[src/rtl/qcldpc_pkg.sv]
// Shared types and elaboration-time helpers for the QC-LDPC encoder control path.
package qcldpc_pkg;

  typedef enum logic [1:0] {
    ST_IDLE,
    ST_INFO,
    ST_PARITY,
    ST_OUT
  } state_t;

  localparam int NUM_COLS_DEFAULT = 24;

  function automatic int num_cols(input int num_info, input int num_parity);
    return num_info + num_parity;
  endfunction

  function automatic int idx_w(input int n);
    return (n > 1) ? $clog2(n) : 1;
  endfunction

  // One address slot per (Z, block-column) pair in the prototype ROM.
  function automatic int rom_addr_w(input int num_z, input int num_info, input int num_parity);
    int w;
    w = $clog2(num_z * num_cols(num_info, num_parity));
    return (w < 1) ? 1 : w;
  endfunction

  function automatic int unsigned onehot_to_idx(input logic [31:0] v);
    int unsigned idx;
    idx = 0;
    for (int i = 0; i < 32; i++) begin
      if (v[i]) idx = i;
    end
    return idx;
  endfunction

endpackage

[src/rtl/qcldpc_enc_sched_if.sv]
// Control and handshake bundle between the upstream source/datapath and the encoder scheduler.
interface qcldpc_enc_sched_if #(
  parameter int NUM_OF_SUPPORTED_Z           = 3,
  parameter int NUM_INFO_BLKS_PER_CODE_BLK   = 20,
  parameter int NUM_PARITY_BLKS_PER_CODE_BLK = 4
);

  localparam int ADDR_W = qcldpc_pkg::rom_addr_w(NUM_OF_SUPPORTED_Z,
                                                 NUM_INFO_BLKS_PER_CODE_BLK,
                                                 NUM_PARITY_BLKS_PER_CODE_BLK);
  localparam int PIDX_W = qcldpc_pkg::idx_w(NUM_PARITY_BLKS_PER_CODE_BLK);

  logic                          start;
  logic [NUM_OF_SUPPORTED_Z-1:0] req_z;
  logic                          in_valid;
  logic                          in_ready;
  logic [NUM_OF_SUPPORTED_Z-1:0] z_sel;
  logic [ADDR_W-1:0]             rom_addr;
  logic                          acc_clr;
  logic                          acc_en;
  logic                          par_en;
  logic [PIDX_W-1:0]             par_idx;
  logic                          out_valid;
  logic                          out_ready;
  logic                          busy;
  logic                          done;
  logic                          err_z;

  modport master (
    output start, req_z, in_valid, out_ready,
    input  in_ready, z_sel, rom_addr, acc_clr, acc_en, par_en, par_idx,
           out_valid, busy, done, err_z
  );

  modport slave (
    input  start, req_z, in_valid, out_ready,
    output in_ready, z_sel, rom_addr, acc_clr, acc_en, par_en, par_idx,
           out_valid, busy, done, err_z
  );

endinterface

[src/rtl/qcldpc_zsel_decode.sv]
// One-hot Z select validity check and index encode, shared with the ROM front end.
module qcldpc_zsel_decode
  import qcldpc_pkg::*;
#(
  parameter int NZ    = 3,
  parameter int IDX_W = idx_w(NZ)
) (
  input  logic [NZ-1:0]    onehot,
  output logic             valid,
  output logic [IDX_W-1:0] idx
);

  assign valid = $onehot(onehot);
  assign idx   = IDX_W'(onehot_to_idx(32'(onehot)));

endmodule

[src/rtl/qcldpc_enc_sched.sv]
// Sequencing FSM for the QC-LDPC encoder: latches Z, walks info then parity ROM columns,
// strobes the accumulators one cycle behind each address, and holds the codeword for hand-off.
module qcldpc_enc_sched
  import qcldpc_pkg::*;
#(
  parameter int NUM_OF_SUPPORTED_Z           = 3,
  parameter int HIGHEST_SUPPORTED_Z_VAL      = 81,
  parameter int NUM_INFO_BLKS_PER_CODE_BLK   = 20,
  parameter int NUM_PARITY_BLKS_PER_CODE_BLK = 4,
  parameter int LEVEL_OF_PARALLELIZATION     = 1
) (
  input logic              clk,
  input logic              rst_n,
  qcldpc_enc_sched_if.slave bus
);

  localparam int NZ     = NUM_OF_SUPPORTED_Z;
  localparam int NI     = NUM_INFO_BLKS_PER_CODE_BLK;
  localparam int NP     = NUM_PARITY_BLKS_PER_CODE_BLK;
  localparam int PLVL   = LEVEL_OF_PARALLELIZATION;
  localparam int NCOLS  = num_cols(NI, NP);
  localparam int ADDR_W = rom_addr_w(NZ, NI, NP);
  localparam int ZIDX_W = idx_w(NZ);
  localparam int PIDX_W = idx_w(NP);
  localparam int COL_W  = $clog2(NI + 1);

  if (PLVL < 1 || (NI % PLVL) != 0) begin : g_chk_plvl
    $error("LEVEL_OF_PARALLELIZATION must divide NUM_INFO_BLKS_PER_CODE_BLK");
  end
  if (HIGHEST_SUPPORTED_Z_VAL < 1 || NZ < 1) begin : g_chk_z
    $error("Z configuration must be non-empty");
  end

  logic              z_valid;
  logic [ZIDX_W-1:0] z_idx_dec;

  qcldpc_zsel_decode #(
    .NZ    (NZ),
    .IDX_W (ZIDX_W)
  ) u_zsel_decode (
    .onehot (bus.req_z),
    .valid  (z_valid),
    .idx    (z_idx_dec)
  );

  state_t            state;
  logic [COL_W-1:0]  col;
  logic [PIDX_W-1:0] p;
  logic              drain;
  logic [ADDR_W-1:0] base;

  logic [COL_W-1:0]  col_next;
  logic [PIDX_W-1:0] p_next;
  logic [ADDR_W-1:0] start_base;

  assign col_next   = col + COL_W'(PLVL);
  assign p_next     = p + PIDX_W'(1);
  assign start_base = ADDR_W'(int'(z_idx_dec) * NCOLS);

  // Strobes default low each cycle; acc_en/par_en are issued one cycle after
  // the rom_addr they belong to, matching the ROM's single-cycle read latency.
  always_ff @(posedge clk or negedge rst_n) begin
    if (!rst_n) begin
      state         <= ST_IDLE;
      col           <= '0;
      p             <= '0;
      drain         <= 1'b0;
      base          <= '0;
      bus.in_ready  <= 1'b0;
      bus.z_sel     <= '0;
      bus.rom_addr  <= '0;
      bus.acc_clr   <= 1'b0;
      bus.acc_en    <= 1'b0;
      bus.par_en    <= 1'b0;
      bus.par_idx   <= '0;
      bus.out_valid <= 1'b0;
      bus.busy      <= 1'b0;
      bus.done      <= 1'b0;
      bus.err_z     <= 1'b0;
    end else begin
      bus.acc_clr <= 1'b0;
      bus.acc_en  <= 1'b0;
      bus.par_en  <= 1'b0;
      bus.done    <= 1'b0;
      bus.err_z   <= 1'b0;
      case (state)
        ST_IDLE: begin
          if (bus.start) begin
            if (z_valid) begin
              bus.z_sel    <= bus.req_z;
              base         <= start_base;
              col          <= '0;
              p            <= '0;
              drain        <= 1'b0;
              bus.rom_addr <= start_base;
              bus.in_ready <= 1'b1;
              bus.acc_clr  <= 1'b1;
              bus.busy     <= 1'b1;
              state        <= ST_INFO;
            end else begin
              bus.err_z <= 1'b1;
            end
          end
        end
        ST_INFO: begin
          if (bus.in_valid && bus.in_ready) begin
            bus.acc_en <= 1'b1;
            if (col_next == COL_W'(NI)) begin
              col          <= '0;
              bus.in_ready <= 1'b0;
              bus.rom_addr <= base + ADDR_W'(NI);
              state        <= ST_PARITY;
            end else begin
              col          <= col_next;
              bus.rom_addr <= base + ADDR_W'(col_next);
            end
          end
        end
        ST_PARITY: begin
          if (drain) begin
            drain         <= 1'b0;
            bus.out_valid <= 1'b1;
            state         <= ST_OUT;
          end else begin
            bus.par_en  <= 1'b1;
            bus.par_idx <= p;
            if (p == PIDX_W'(NP - 1)) begin
              drain <= 1'b1;
            end else begin
              p            <= p_next;
              bus.rom_addr <= base + ADDR_W'(NI) + ADDR_W'(p_next);
            end
          end
        end
        ST_OUT: begin
          if (bus.out_ready) begin
            bus.out_valid <= 1'b0;
            bus.done      <= 1'b1;
            bus.busy      <= 1'b0;
            state         <= ST_IDLE;
          end
        end
        default: state <= ST_IDLE;
      endcase
    end
  end

endmodule

[src/flat_wrapper.sv]
// flat-port wrapper written by rule: the top's interface ports become plain ports
module qcldpc_enc_sched_flat import qcldpc_pkg::*;
#(
  parameter int NUM_OF_SUPPORTED_Z           = 3,
  parameter int HIGHEST_SUPPORTED_Z_VAL      = 81,
  parameter int NUM_INFO_BLKS_PER_CODE_BLK   = 20,
  parameter int NUM_PARITY_BLKS_PER_CODE_BLK = 4,
  parameter int LEVEL_OF_PARALLELIZATION     = 1
)
  (clk, rst_n, bus_start, bus_req_z, bus_in_valid, bus_out_ready, bus_in_ready, bus_z_sel, bus_rom_addr, bus_acc_clr, bus_acc_en, bus_par_en, bus_par_idx, bus_out_valid, bus_busy, bus_done, bus_err_z);
  qcldpc_enc_sched_if #(.NUM_OF_SUPPORTED_Z(NUM_OF_SUPPORTED_Z), .NUM_INFO_BLKS_PER_CODE_BLK(NUM_INFO_BLKS_PER_CODE_BLK), .NUM_PARITY_BLKS_PER_CODE_BLK(NUM_PARITY_BLKS_PER_CODE_BLK)) bus_i ();
  input logic clk;
  input logic rst_n;
  input wire logic [$bits(bus_i.start)-1:0] bus_start;
  input wire logic [$bits(bus_i.req_z)-1:0] bus_req_z;
  input wire logic [$bits(bus_i.in_valid)-1:0] bus_in_valid;
  input wire logic [$bits(bus_i.out_ready)-1:0] bus_out_ready;
  output wire logic [$bits(bus_i.in_ready)-1:0] bus_in_ready;
  output wire logic [$bits(bus_i.z_sel)-1:0] bus_z_sel;
  output wire logic [$bits(bus_i.rom_addr)-1:0] bus_rom_addr;
  output wire logic [$bits(bus_i.acc_clr)-1:0] bus_acc_clr;
  output wire logic [$bits(bus_i.acc_en)-1:0] bus_acc_en;
  output wire logic [$bits(bus_i.par_en)-1:0] bus_par_en;
  output wire logic [$bits(bus_i.par_idx)-1:0] bus_par_idx;
  output wire logic [$bits(bus_i.out_valid)-1:0] bus_out_valid;
  output wire logic [$bits(bus_i.busy)-1:0] bus_busy;
  output wire logic [$bits(bus_i.done)-1:0] bus_done;
  output wire logic [$bits(bus_i.err_z)-1:0] bus_err_z;
  assign bus_i.start = bus_start;
  assign bus_i.req_z = bus_req_z;
  assign bus_i.in_valid = bus_in_valid;
  assign bus_i.out_ready = bus_out_ready;
  assign bus_in_ready = bus_i.in_ready;
  assign bus_z_sel = bus_i.z_sel;
  assign bus_rom_addr = bus_i.rom_addr;
  assign bus_acc_clr = bus_i.acc_clr;
  assign bus_acc_en = bus_i.acc_en;
  assign bus_par_en = bus_i.par_en;
  assign bus_par_idx = bus_i.par_idx;
  assign bus_out_valid = bus_i.out_valid;
  assign bus_busy = bus_i.busy;
  assign bus_done = bus_i.done;
  assign bus_err_z = bus_i.err_z;
  qcldpc_enc_sched #(.NUM_OF_SUPPORTED_Z(NUM_OF_SUPPORTED_Z), .HIGHEST_SUPPORTED_Z_VAL(HIGHEST_SUPPORTED_Z_VAL), .NUM_INFO_BLKS_PER_CODE_BLK(NUM_INFO_BLKS_PER_CODE_BLK), .NUM_PARITY_BLKS_PER_CODE_BLK(NUM_PARITY_BLKS_PER_CODE_BLK), .LEVEL_OF_PARALLELIZATION(LEVEL_OF_PARALLELIZATION)) u_core (.clk(clk), .rst_n(rst_n), .bus(bus_i));
endmodule
[config.mk]
export PLATFORM = ihp-sg13g2
export DESIGN_NAME = qcldpc_enc_sched_flat
export DESIGN_NICKNAME = d
export VERILOG_FILES = /design/src/rtl/qcldpc_pkg.sv /design/src/rtl/qcldpc_enc_sched_if.sv /design/src/rtl/qcldpc_zsel_decode.sv /design/src/rtl/qcldpc_enc_sched.sv /design/src/flat_wrapper.sv
export SDC_FILE = /design/constraint.sdc
export NUM_CORES = 1
export LEC_CHECK = 0
export BUFFER_PORTS_ARGS = -buffer_cell sg13g2_buf_4
export CAP_MARGIN = 20
export CORE_MARGIN = 35
export CORE_UTILIZATION = 39
export CTS_CLUSTER_SIZE = 4
export DETAILED_ROUTE_END_ITERATION = 7
export PLACE_DENSITY = 0.56
export SYNTH_ARGS = -nofsm -noshare
export SYNTH_HDL_FRONTEND = slang
export SYNTH_SLANG_ARGS = --single-unit
[constraint.sdc]
create_clock -name clk -period 1.6 [get_ports clk]
set_input_delay 0.16 -clock clk [delete_from_list [all_inputs] [get_ports clk]]
set_output_delay 0.16 -clock clk [all_outputs]
set_load 0.05 [all_outputs]
==> summary by stage, run 1 <==
Status
The flow ran to the end, and the final reports show no timing, DRC or antenna violations.

Global routing
The via count of the first global-routing pass was approximately 1400. In the global route stage, overall resource usage came out at 3.34%. The global-route wire length before repair is 9420 um.

The initial antenna violation count is 0. The largest net degree at the start of global routing is 9. For this run the aggregate overflow at the end of global routing stands at 0.

CTS
The number of setup buffers added after CTS is 0. The number of buffers added to fix hold violations after cts is 0. The number of buffers inserted during clock tree synthesis is 9. The cell at the root of the clock tree is sg13g2_buf_4. The number of cells upsized or downsized after cts is 0. The register clock-pin slew on the reported worst setup and hold paths is roughly 40 ps. TritonCTS built the clock tree. The H-tree was split into 3 levels.

The number of sinks driven by the clock tree is 32. The clock passes through at most 2 buffers. The insertion delay to the later sink of the worst-skew pair is 220 ps.

Floorplan
The initial core utilization is a little over two fifths. From left edge to right edge, the die measures about 160 um. The count of pins on the block boundary is 28. For this floorplan the total number of well-tap instances is 0. The floorplan has 22 rows. The floorplan core area is 7340 sq um.

The die extent in y is roughly 160 um. The die area is about 25000 sq um.

Power
The design draws ~3.2 mW. The leakage component of the power is between 200 and 300 nW. Dividing total power by cell area gives a power density of 898 nW/um^2. Across the VDD grid, the largest voltage drop is between 8 and 9 mV.

STA
The max-fanout violation count is 0. The accumulated negative setup slack is 0 ps. Setup repair after global routing left no endpoint under its margin. The share of the clock period used by the worst path is between 70 and 80%. The slew at the pin with the worst max-slew slack is roughly 430 ps.

The number of max-slew violations in the final report is 0. Setup violations remaining at the end of the flow were counted as 0. The count of final hold-check violations came to 0. The worst slew margin relative to its limit is 83.0%.

The smallest clock period supported by the final layout is computed as roughly 1300 ps. The worst setup slack after layout is about 350 ps. The worst clock skew on the final layout is approximately 3.6 ps.

The fmax is about 800 MHz.

Critical path
On the worst path, the slowest cell contributes a delay of between 300 and 400 ps. In this run the number of cells on the critical path is 5. The cell family contributing the most delay on the critical path is simple AND/OR/NAND/NOR gates.

The setup path with the least slack is of type flop to flop. The capture instance of the worst register-to-register path is u_core.state[0]$_DFFE_PN0P_. The reg-to-reg critical path startpoint is u_core.col[0]$_DFFE_PN0P_. The worst register-to-register path has a depth of 5. Along the worst path, the maximum fanout reaches 7. The critical path ends at u_core.state[0]$_DFFE_PN0P_.

The worst endpoint required time is ~1700 ps. Walking the worst path, the cells encountered are nand2_1 > nor4_1 > buf_1 > a22oi_1 > a21o_1. In this run the register-to-register setup slack is between 300 and 400 ps. The arrival time at the worst endpoint is around 1400 ps. STA classifies the critical path startpoint as a flop. In this run the worst setup path begins at u_core.col[0]$_DFFE_PN0P_. The slowest cell on the critical path is sg13g2_nor4_1. The endpoint kind of the worst setup timing path is a flop. The total buffers and inverters traversed by the critical path is 1.

Synthesis
For this run, the number of Yosys warnings is 1. The count of mapped cells out of synthesis is approximately 180. The mean instance size in the synthesized netlist is between 15 and 20 sq um. By area the synthesized netlist is led by sg13g2_dfrbpq_1 51%, sg13g2_a21oi_1 5.6%, sg13g2_o21ai_1 5.0%, sg13g2_nor2_1 4.7%, sg13g2_mux2_1 3.5%. Of the total synthesized cell area, the portion taken by XOR and XNOR cells is between 4 and 5%. The synthesized cell area is 3080 sq um.

The portion of synthesized area spent on multiplexers is under 10%. The most used flip-flop cell after synthesis is sg13g2_dfrbpq_1. The synthesized netlist devotes around 15% of its cell area to compound gates.

The register area share after synthesis is about 51%. The number of nets produced by synthesis is 191. After Yosys synthesis, and, or, nand and nor cells account for a little under a fifth of the synthesized area. The netlist uses 33 different library cells. The register bit total from synthesis is 32. By area, the combinational part of the netlist is dominated by simple AND/OR/NAND/NOR gates. sg13g2_dfrbpq_1 takes more of the synthesized area than any other cell. The fraction of synthesized cell area taken by the top area cell type is approximately half.

Routing
The final layout contains routed wiring with a total length of around 6200 um. The number of detailed-route iterations in the first pass is 4. After detailed routing, the number of remaining DRC violations is 0. The total number of vias is ~1400. In this run the remaining antenna-violating nets after routing total 0.

The per-cell via count in the routed design is ~6.3. Dividing the detail-routed wire length by the instance count gives roughly 28 um. The starting DRC count in detailed routing is between 60 and 70.

Layout
The count of inserted antenna diode cells is 0. Of the cells placed in the final design, the portion with a size suffix greater than 1 is roughly a fifth. At the end of the flow, the number of nets in the layout was 233. The utilization after layout is 48.5%. The area added between synthesis and finish is 15.9%.

After filler insertion, the fill cell instance count of the layout stands at about 450. The final cell count without fillers is 223.

Placement
The congestion estimate from routability-driven global placement came to roughly 0.50. The number of placed cells counting well taps is between 200 and 250. The quantity of I/O buffers inserted on ports is 27. The half-perimeter wire length of the detailed placement result is just under 5000 um. Before CTS, the worst setup slack after placement is ~330 ps.

Run
Across the run, the number of max-cap violations was 0.

Worst hold path
The class of the tightest hold or removal check is primary input to flop.
==> logic make-up (layout without fill, tap and decap cells) <==
group,count (synthesis),count (layout)
xor gates and xnor gates,9,9
DFF,32,32
buffers and inverters,20,60
and+or+nand+nor,67,67
AOI/OAI and AO/OA,48,48
muxes,7,7
==> how the worst min path moves through the flow <==
stage                                             startpoint                            endpoint  slack [ps]  cells past startpoint
after floorplan                                 bus_req_z[0]          u_core.base[4]$_DFFE_PN0P_         230                      1
after global placement    u_core.bus.rom_addr[6]$_DFFE_PN0P_  u_core.bus.rom_addr[6]$_DFFE_PN0P_         290                      2
after detailed placement  u_core.bus.rom_addr[6]$_DFFE_PN0P_  u_core.bus.rom_addr[6]$_DFFE_PN0P_         290                      2
after CTS                                       bus_req_z[0]          u_core.base[4]$_DFFE_PN0P_          90                      2
after global routing                            bus_req_z[0]          u_core.base[4]$_DFFE_PN0P_          90                      2
final                                           bus_req_z[0]          u_core.base[4]$_DFFE_PN0P_         100                      2
==> layout make-up <==
class                      instances  area, sq um  share of cell area, %
multi-input combinational        131         1320                   36.9
inverter                           9         49.0                   1.37
timing repair buffer              42          503                   14.1
clock buffer                       9          131                   3.66
sequential                        32         1570                   44.0
==> through the flow <==
stage	area (sq um)	hold WS, ps
6_report	3570	102
4_1_cts	3570	92.3
3_3_place_gp	3430	290
5_1_grt	3570	85.1
2_1_floorplan	3080	232
3_5_place_dp	3430	293
==> Yosys cell counts (all sizes together) (4+ instances only) <==
master  instances
o21ai          17
dfrbpq         32
a21oi          20
a22oi           5
inv             9
xnor2           6
nor3            7
a21o            4
mux2            7
nor2b           6
nor2           21
nand3           4
buf            11
nand2          14
==> report_power, final <==
group | internal, mW | switching (mW)
clock | 0.205 | 0.175
combinational | 0.468 | 0.690
sequential | 1.47 | 0.190
total | 2.14 | 1.06
==> state kept, by name (all words and copies together) (netlist names), 2 cells and up <==
register and cells:
u_core.bus.par_idx 2, u_core.state 2, u_core.base 3, u_core.col 5, u_core.p 2, u_core.bus.z_sel 2, u_core.bus.rom_addr 7
==> per-layer routing <==
| metal | wire length, um | part of all wire (%) | global-route usage (%) | up-vias |
|---|---|---|---|---|
| Metal5 | 0 | 0 | 0 | - |
| Metal4 | 128 | 2.1 | 0 | 0 |
| Metal3 | 3060 | 50 | 6.27 | 23 |
| Metal2 | 2980 | 48 | 7.17 | 632 |
| Metal1 | - | - | - | 741 |
==> cell usage in the layout, fill, tap and decap left out, types with 7 or more instances in the layout <==
master / Yosys / final
sg13g2_a21oi_1: 19 / 19
sg13g2_inv_1: 9 / 9
sg13g2_nor2_1: 20 / 20
sg13g2_dfrbpq_1: 32 / 32
sg13g2_buf_4: 2 / 36
sg13g2_buf_1: 5 / 14
sg13g2_nand2_1: 14 / 14
sg13g2_nor3_1: 7 / 7
sg13g2_o21ai_1: 17 / 17
No activity file was read; power rests on OpenSTA's default activity.
==> run 2: changes to the inputs <==
- ABC_AREA: not set -> 1
- PLACE_DENSITY: 0.56 -> 0.57
- clock period: 1.6 -> 1.2 ns (I/O delays scaled with it)
==> run 2 against run 1 <==
Compared with the run above: cell count increased by 2.7%; total power increased by 40%; highest routed layer unchanged; critical path type unchanged; synthesized area decreased by 7.0%; non-clock buffer count did not move.
==> summary by stage, run 2 <==
STA
The max-fanout violation count came to 0 (unchanged). The final setup violation count is 0 (unchanged). The minimum hold slack is 86.7 ps (-15.5 ps). The worst setup slack after layout is 75.5 ps (-274 ps). The slew at the pin with the worst max-slew slack was 239 ps (-186 ps). The accumulated negative setup slack is 0 ps (unchanged). The fmax was 889 MHz (+11%). The number of max-slew violations in the final report is 0 (unchanged). The share of the clock period used by the worst path was 93.7% (+16 points). The count of final hold-check violations came to 0 (unchanged).

The worst slew margin relative to its limit is 90.5% (+7.4 points). The final critical path time including I/O delays and setup is 1120 ps (-126 ps). Setup repair after global routing could not meet its margin everywhere. The worst clock skew on the final layout was 4.23 ps (+0.591 ps).

Layout
The post-layout net count is 239 (+2.6%). The number of flip-flops under the largest register name came to 7 (unchanged). Leaving out fill and tap cells, the most frequent cell in the layout is sg13g2_buf_4. Compared with the post-synthesis result, the final layout area differs by 21.3%. The utilization after layout is 51.2% (+2.6 points). The proportion of layout cells with a drive suffix above 1 was 24.5% (+5.6 points).

The cell area after layout is 3470 sq um (-2.6%). The area taken by flip-flops and latches is 1570 sq um (+0.46%). The number of fill cells is 429 (-5.3%).

The count of inserted antenna diode cells is 0 (unchanged). The area of combinational cells with multiple inputs is 1080 sq um (-18%). More flip-flops sit in one register than any other, and that register is u_core.bus.rom_addr. The largest registers in the layout are u_core.bus.rom_addr (7), u_core.col (5), u_core.base (3). The final cell count without fillers is 229 (+2.7%). In the layout the commonest cells are 36 x sg13g2_buf_4, 30 x sg13g2_inv_1, 28 x sg13g2_dfrbpq_1.

Critical path
The slowest cell on the critical path is sg13g2_dfrbpq_2. The startpoint class of the critical path is a flop. Walking the worst path, the cells encountered are nand2_2 > nor2b_2 > nand3_1 > nand3_1 > buf_1 > inv_1 > o21ai_1 > nand3_1 > a21oi_1. The arrival time at the worst endpoint is 1220 ps (-140 ps). The peak fanout along the critical path is 4 (-3). The total buffers and inverters traversed by the critical path is 2 (+1). The endpoint kind of the worst setup timing path is a flop. The reg-to-reg critical path startpoint is u_core.col[0]$_DFFE_PN0P_.

The worst-case reg-to-reg path depth was 9 (+4). The top cell family by delay on the critical path is simple AND/OR/NAND/NOR gates. The critical path class is flop to flop. The worst endpoint required time was 1300 ps (-410 ps). The endpoint identified for the worst register-to-register timing path is u_core.bus.rom_addr[4]$_DFFE_PN0P_. The largest stage delay on the critical path came to 200 ps (-170 ps).

The cell occurring most often along the worst timing path is sg13g2_nand3_1. The reg-to-reg setup timing slack was 80 ps (-270 ps).

Routing
The detailed-routed wire length on Metal3 came to 2660 um (-13%). The total routed wirelength is 5570 um (-9.6%). The starting DRC count in detailed routing is 87 (+34%). The per-cell via count in the routed design came to 5.77 (-7.8%). The length of routed wiring on Metal2 came to 2850 um (-4.2%).

The number of detailed-route iterations in the first pass is 4 (unchanged). The Metal4 wirelength from detailed routing is 61 um (-52%). The wire length per cell is 24.3 um (-12%). The post-detailed-route DRC marker count is 0 (unchanged). The post-detailed-route count of antenna-violating nets was 0 (unchanged). The total number of vias came to 1322 (-5.3%).

Synthesis
The number of distinct library cells after synthesis is 28 (-15%). The register bit total from synthesis came to 32 (unchanged). The dominant synthesized flop cell is sg13g2_dfrbpq_1.

The mean instance size in the synthesized netlist is 15.8 sq um (-6.0%). The count of mapped cells out of synthesis is 181 (-1.1%). The commonest cells after synthesis are 32 x sg13g2_dfrbpq_1, 30 x sg13g2_inv_1, 20 x sg13g2_nand2_1. Ranked by total cell area, the synthesized netlist is headed by sg13g2_dfrbpq_1 55%, sg13g2_inv_1 5.7%, sg13g2_a21oi_1 5.4%, sg13g2_nand2_1 5.1%, sg13g2_o21ai_1 5.1%. The fraction of synthesized cell area taken by the top area cell type was 54.8% (+3.8 points). The register area share after synthesis is 54.8% (+3.8 points). The synthesized cell area is 2860 sq um (-7.0%). The library cell with the largest summed area after synthesis is sg13g2_dfrbpq_1. The dominant cell by count in the synthesized netlist is sg13g2_dfrbpq_1. The number of nets produced by synthesis was 189 (-1.0%). The count of yosys warnings during synthesis is 1 (unchanged).

Status
The flow ran to the end, and the final reports show no timing, DRC or antenna violations.

Worst hold path
The hold-critical path depth is 3 (+1). The min-delay analysis places its worst path in the category primary input to flop. For hold timing, the worst endpoint is u_core.bus.err_z$_DFF_PN0_. The worst hold path begins at bus_start.

Placement
The post-placement cell area was 3300 sq um (-3.8%). The number of placed cells counting well taps is 218 (+1.9%). The half-perimeter wire length of the detailed placement result is 4560 um (-7.7%).

The quantity of I/O buffers inserted on ports was 27 (unchanged). The routability congestion estimate from global placement is 0.510 (+1.5%). The worst setup slack after placement was 46.9 ps (-286 ps).

Power
The relative contribution of combinational cells to total power was 39.0% (+2.8 points). The total power after layout is 4.49 mW (+40%). The clock network power share is 11.4% (-0.5 points). The maximum vdd ir drop is 6.80 mV (-16%). The switching power summed over all nets came to 1.52 mW (+44%). The leakage component of the power was 219 nW (-13%).

The power share of the sequential group is 49.6% (-2.3 points). The switching share of power came to 33.7% (+0.75 points). The internal power is 2.98 mW (+39%). The power per unit of standard cell area is 1290 nW/um^2 (+44%).

Global routing
The combined global-route utilization of all metal layers is 3.28% (-0.062 points). The largest net degree at the start of global routing is 9 (unchanged). The initial antenna violation count is 0 (unchanged). The via count of the first global-routing pass is 1381 (-2.7%). The remaining global-route overflow was 0 (unchanged).

The global-route wire length before repair was 8650 um (-8.1%).

CTS
The register clock-pin slew on the reported worst setup and hold paths is 40 ps (about the same). The total number of H-tree levels is 3 (unchanged). In this run the clock root is driven by a sg13g2_buf_4. The insertion delay to the later sink of the worst-skew pair is 220 ps (about the same). The number of sinks driven by the clock tree was 32 (unchanged).

The number of buffers inserted during clock tree synthesis is 9 (unchanged). The maximum number of buffers from clock root to sink is 2 (unchanged). The number of buffers added to fix hold violations after cts is 0 (unchanged). The TritonCTS clock tree is built.

Floorplan
The floorplan core area came to 6780 sq um (-7.7%). The die extent in y was 156 um (-2.0%). The number of tap instances is 0 (unchanged). The die width is 156 um (-2.0%). The die area is 24200 sq um (-4.0%).

The count of pins on the block boundary is 28 (unchanged). The initial core utilization is 42.2% (+0.29 points). The number of core rows was 21 (-4.5%).

Run
The number of max-cap violations is 0 (unchanged).
==> run 2: cell count changes in the layout (fill, tap and decap cells not counted), sizes merged, moves of 5 or more <==
| cell | before | now |
|---|---|---|
| mux2 | 7 | 2 |
| nand3 | 4 | 11 |
| inv | 9 | 32 |
| nand2 | 14 | 22 |
| nor3 | 7 | 2 |
==> run 2: per-layer routing <==
layer	track usage (%)	part of all wire, %	vias to the layer above
Metal5	0	0	-
Metal3	5.95	48	10
Metal1	-	-	716
Metal4	0	1.1	0
Metal2	7.30	51	596
==> run 2: what timing repair did <==
action / 4_1_cts / 5_1_grt
setup buffers: 0 / 2
gates resized for setup: 0 / 7
endpoints found under the setup margin: 0 / 3
==> run 2: kinds of logic after synthesis <==
family | count (synthesis) | share of synthesized area, %
muxes | 2 | 1.33
AOI/OAI and AO/OA | 39 | 12.9
xor gates and xnor gates | 4 | 2.03
buffers and inverters | 35 | 8.05
and+or+nand+nor | 69 | 20.9
DFF | 32 | 54.8
==> run 2: how the worst max path moves through the flow <==
stage | startpoint | to | slack [ps] | cells past startpoint
floorplan | u_core.state[0]$_DFFE_PN0P_ | u_core.col[1]$_DFFE_PN0P_ | 130 | 7
global placement | bus_req_z[2] | u_core.bus.rom_addr[4]$_DFFE_PN0P_ | 70 | 10
detailed placement | bus_req_z[2] | u_core.bus.rom_addr[5]$_DFFE_PN0P_ | 50 | 10
CTS | u_core.col[0]$_DFFE_PN0P_ | u_core.bus.rom_addr[5]$_DFFE_PN0P_ | 90 | 10
global route | u_core.col[0]$_DFFE_PN0P_ | u_core.bus.rom_addr[4]$_DFFE_PN0P_ | -50 | 9
finish | u_core.col[0]$_DFFE_PN0P_ | u_core.bus.rom_addr[4]$_DFFE_PN0P_ | 80 | 9
==> run 2: layout make-up <==
| class | instances | share of cell area, % |
|---|---|---|
| clock buffer | 9 | 3.76 |
| inverter | 32 | 5.33 |
| multi-input combinational | 114 | 31.1 |
| sequential | 32 | 45.4 |
| timing repair buffer | 42 | 14.5 |
==> run 2: tightest hold or removal path, stage by stage <==
cell,delay (ps)
sg13g2_buf_4,60
sg13g2_nand2_1,50
sg13g2_nor2_1,40
==> run 2: power groups by stage <==
stage / sequential (mW) / clock [mW] / combinational (mW)
2_1_floorplan: 2.58 / 0 / 0.834
3_3_place_gp: 2.23 / 0 / 1.76
3_5_place_dp: 2.24 / 0 / 1.76
4_1_cts: 2.22 / 0.531 / 1.78
5_1_grt: 2.26 / 0.571 / 1.93
6_report: 2.23 / 0.513 / 1.75
==> run 3: changes to the inputs <==
- CTS_BUF_LIST: not set -> sg13g2_buf_8
==> run 3 against run 2 <==
Compared with the run above: global-route usage about the same; sequential share of layout area down 1.2 points; total power up 7.3%; fmax up 0.60%; routed wire length up 0.56%; first-iteration DRC count up 2.3%; critical endpoint unchanged; largest cell class unchanged.
==> summary by stage, run 3 (synthesized netlist as in run 2, its figures left out) <==
Routing
The post-detailed-route count of antenna-violating nets is 0 (unchanged). The length of routed wiring on Metal2 came to 2860 um (+0.25%). The wire length per cell is 24.4 um (+0.12%). The per-cell via count in the routed design is 5.73 (-0.66%). The detailed-routed wire length on Metal3 was 2660 um (about the same). The total number of vias is 1319 (-0.23%).

The Metal4 wirelength from detailed routing came to 86 um (+41%). The post-detailed-route DRC marker count came to 0 (unchanged). The number of detailed-route iterations in the first pass is 4 (unchanged).

The total routed wirelength was 5600 um (+0.56%). The starting DRC count in detailed routing is 89 (+2.3%).

STA
The slew at the pin with the worst max-slew slack is 240 ps (+1.54 ps). The number of max-slew violations in the final report is 0 (unchanged). The count of final hold-check violations came to 0 (unchanged). The final critical path time including I/O delays and setup came to 1120 ps (-6.76 ps). The worst slew margin relative to its limit was 90.4% (about the same).

The worst setup slack after layout came to 82.2 ps (+6.76 ps). The worst clock skew on the final layout came to 2.29 ps (-1.93 ps). Setup repair after global routing could not meet its margin everywhere.

The share of the clock period used by the worst path came to 93.1% (-0.56 points). The fmax is 895 MHz (+0.60%). The max-fanout violation count is 0 (unchanged). The final setup violation count is 0 (unchanged). The minimum hold slack came to 143 ps (+56.0 ps).

Global routing
The combined global-route utilization of all metal layers is 3.31% (+0.032 points). The initial antenna violation count is 0 (unchanged). The global-route wire length before repair is 8720 um (+0.75%). The remaining global-route overflow came to 0 (unchanged). The via count of the first global-routing pass came to 1390 (+0.65%). The largest net degree at the start of global routing is 9 (unchanged).

Floorplan
The floorplan core area is 6780 sq um (unchanged). The die extent in y is 156 um (unchanged). The number of core rows is 21 (unchanged). The die width is 156 um (unchanged). The number of tap instances is 0 (unchanged). The count of pins on the block boundary is 28 (unchanged). The initial core utilization is 42.2% (unchanged). The die area is 24200 sq um (unchanged).

Power
The power per unit of standard cell area is 1350 nW/um^2 (+4.6%). The total power after layout came to 4.82 mW (+7.3%). The maximum vdd ir drop is 10.5 mV (+54%). The leakage component of the power is 217 nW (-1.2%).

Placement
The post-placement cell area came to 3300 sq um (unchanged). The routability congestion estimate from global placement is 0.510 (unchanged). The quantity of I/O buffers inserted on ports is 27 (unchanged). The number of placed cells counting well taps is 218 (unchanged). The half-perimeter wire length of the detailed placement result is 4560 um (unchanged). The worst setup slack after placement is 46.9 ps (unchanged).

Worst hold path
The class of the tightest hold or removal check is primary input to flop.

Layout
The largest registers in the layout are u_core.bus.rom_addr (7), u_core.col (5), u_core.base (3). The cell area after layout is 3560 sq um (+2.6%). Leaving out fill and tap cells, the most frequent cell in the layout is sg13g2_inv_1. The count of inserted antenna diode cells is 0 (unchanged). The library cells used most frequently in the layout, excluding fill and tap cells, are 30 x sg13g2_inv_1, 29 x sg13g2_dfrbpq_1, 27 x sg13g2_buf_4. The proportion of layout cells with a drive suffix above 1 is 24.3% (-0.11 points). Compared with the post-synthesis result, the final layout area differs by 24.4%. The final cell count without fillers is 230 (+0.44%). The post-layout net count is 240 (+0.42%). The number of flip-flops under the largest register name is 7 (unchanged).

Ranked by flip-flop count, first place goes to u_core.bus.rom_addr.

Status
The run finished with clean final reports.

CTS
The number of sinks driven by the clock tree is 32 (unchanged). The number of buffers inserted during clock tree synthesis is 9 (unchanged). TritonCTS built the clock tree. The register clock-pin slew on the reported worst setup and hold paths is 20 ps (-20 ps). The insertion delay to the later sink of the worst-skew pair is 170 ps (-50 ps). The maximum number of buffers from clock root to sink is 2 (unchanged). The cell at the root of the clock tree is sg13g2_buf_8.

The total number of H-tree levels is 3 (unchanged).

Critical path
Traced cell by cell, the critical path runs through nand2_2 > nor2b_2 > nand3_1 > nand3_1 > buf_1 > inv_1 > o21ai_1 > nand3_1 > a21oi_1. The cell occurring most often along the worst timing path is sg13g2_nand3_1. The critical path class is flop to flop. The largest stage delay on the critical path is 200 ps (about the same). STA classifies the critical path startpoint as a flop. The worst endpoint required time is 1240 ps (-60 ps). The arrival time at the worst endpoint is 1160 ps (-60 ps). The peak fanout along the critical path was 4 (unchanged). The slowest cell on the critical path is sg13g2_dfrbpq_2. The worst setup path is captured at a flop.

Run
The number of max-cap violations was 0 (unchanged).
run 3: cell types whose count changed in the layout (fill, tap and decap cells not counted):
cell             previous run  this run
sg13g2_buf_8                0         9
sg13g2_buf_4               36        27
sg13g2_buf_2                1         2
sg13g2_dfrbpq_2             4         3
sg13g2_dfrbpq_1            28        29
run 3: path summary, 6_finish.rpt:
path                                                         start                            endpoint  slack [ps]  cells past startpoint
min in group asynchronous                                    rst_n         u_core.state[1]$_DFFE_PN0P_         160                      1
worst min-delay path                                     bus_start          u_core.bus.err_z$_DFF_PN0_         140                      3
worst max register to register           u_core.col[1]$_DFFE_PN0P_  u_core.bus.rom_addr[4]$_DFFE_PN0P_          80                      9
max in group asynchronous                                    rst_n     u_core.bus.in_ready$_DFFE_PN0P_         650                      3
worst min register to register  u_core.bus.rom_addr[1]$_DFFE_PN0P_  u_core.bus.rom_addr[1]$_DFFE_PN0P_         290                      2
worst max-delay path                     u_core.col[1]$_DFFE_PN0P_  u_core.bus.rom_addr[4]$_DFFE_PN0P_          80                      9
run 3: what timing repair did:
action	CTS	global route
hold buffers	0	0
setup buffers	0	3
setup endpoints to repair	0	3
gates resized for setup	0	7
run 3: power breakdown:
group,switching [mW],internal [mW],total (mW)
Clock,0.286,0.548,0.834
Sequential,0.184,2.04,2.23
Combinational,1.09,0.668,1.76
run 3: critical path: cells and delay by family (launching register included):
kind                   cells  cell delay (ps)
AND/OR/NAND/NOR            5              530
AO/OA/AOI/OAI              2              150
flip-flops                 1              200
buffers and inverters      2              120
run 3: layout make-up:
class                           count  area [sq um]
Clock buffer                        9           212
Multi-Input combinational cell    114          1080
Timing Repair Buffer               43           512
Fill cell                         424          3220
Inverter                           32           185
Sequential cell                    32          1570
run 3: routing by layer:
metal	part of all wire, %	track usage [%]
Metal2	51	7.43
Metal3	47	5.96
Metal4	1.5	0
Metal5	0	0
run 3: per-stage QoR:
stage | utilization [%] | TNS (ps)
6_report | 52.5 | 0
5_1_grt | 52.5 | -34.4
4_1_cts | 51.8 | 0
3_5_place_dp | 48.7 | 0
3_3_place_gp | 48.7 | 0
2_1_floorplan | - | 0
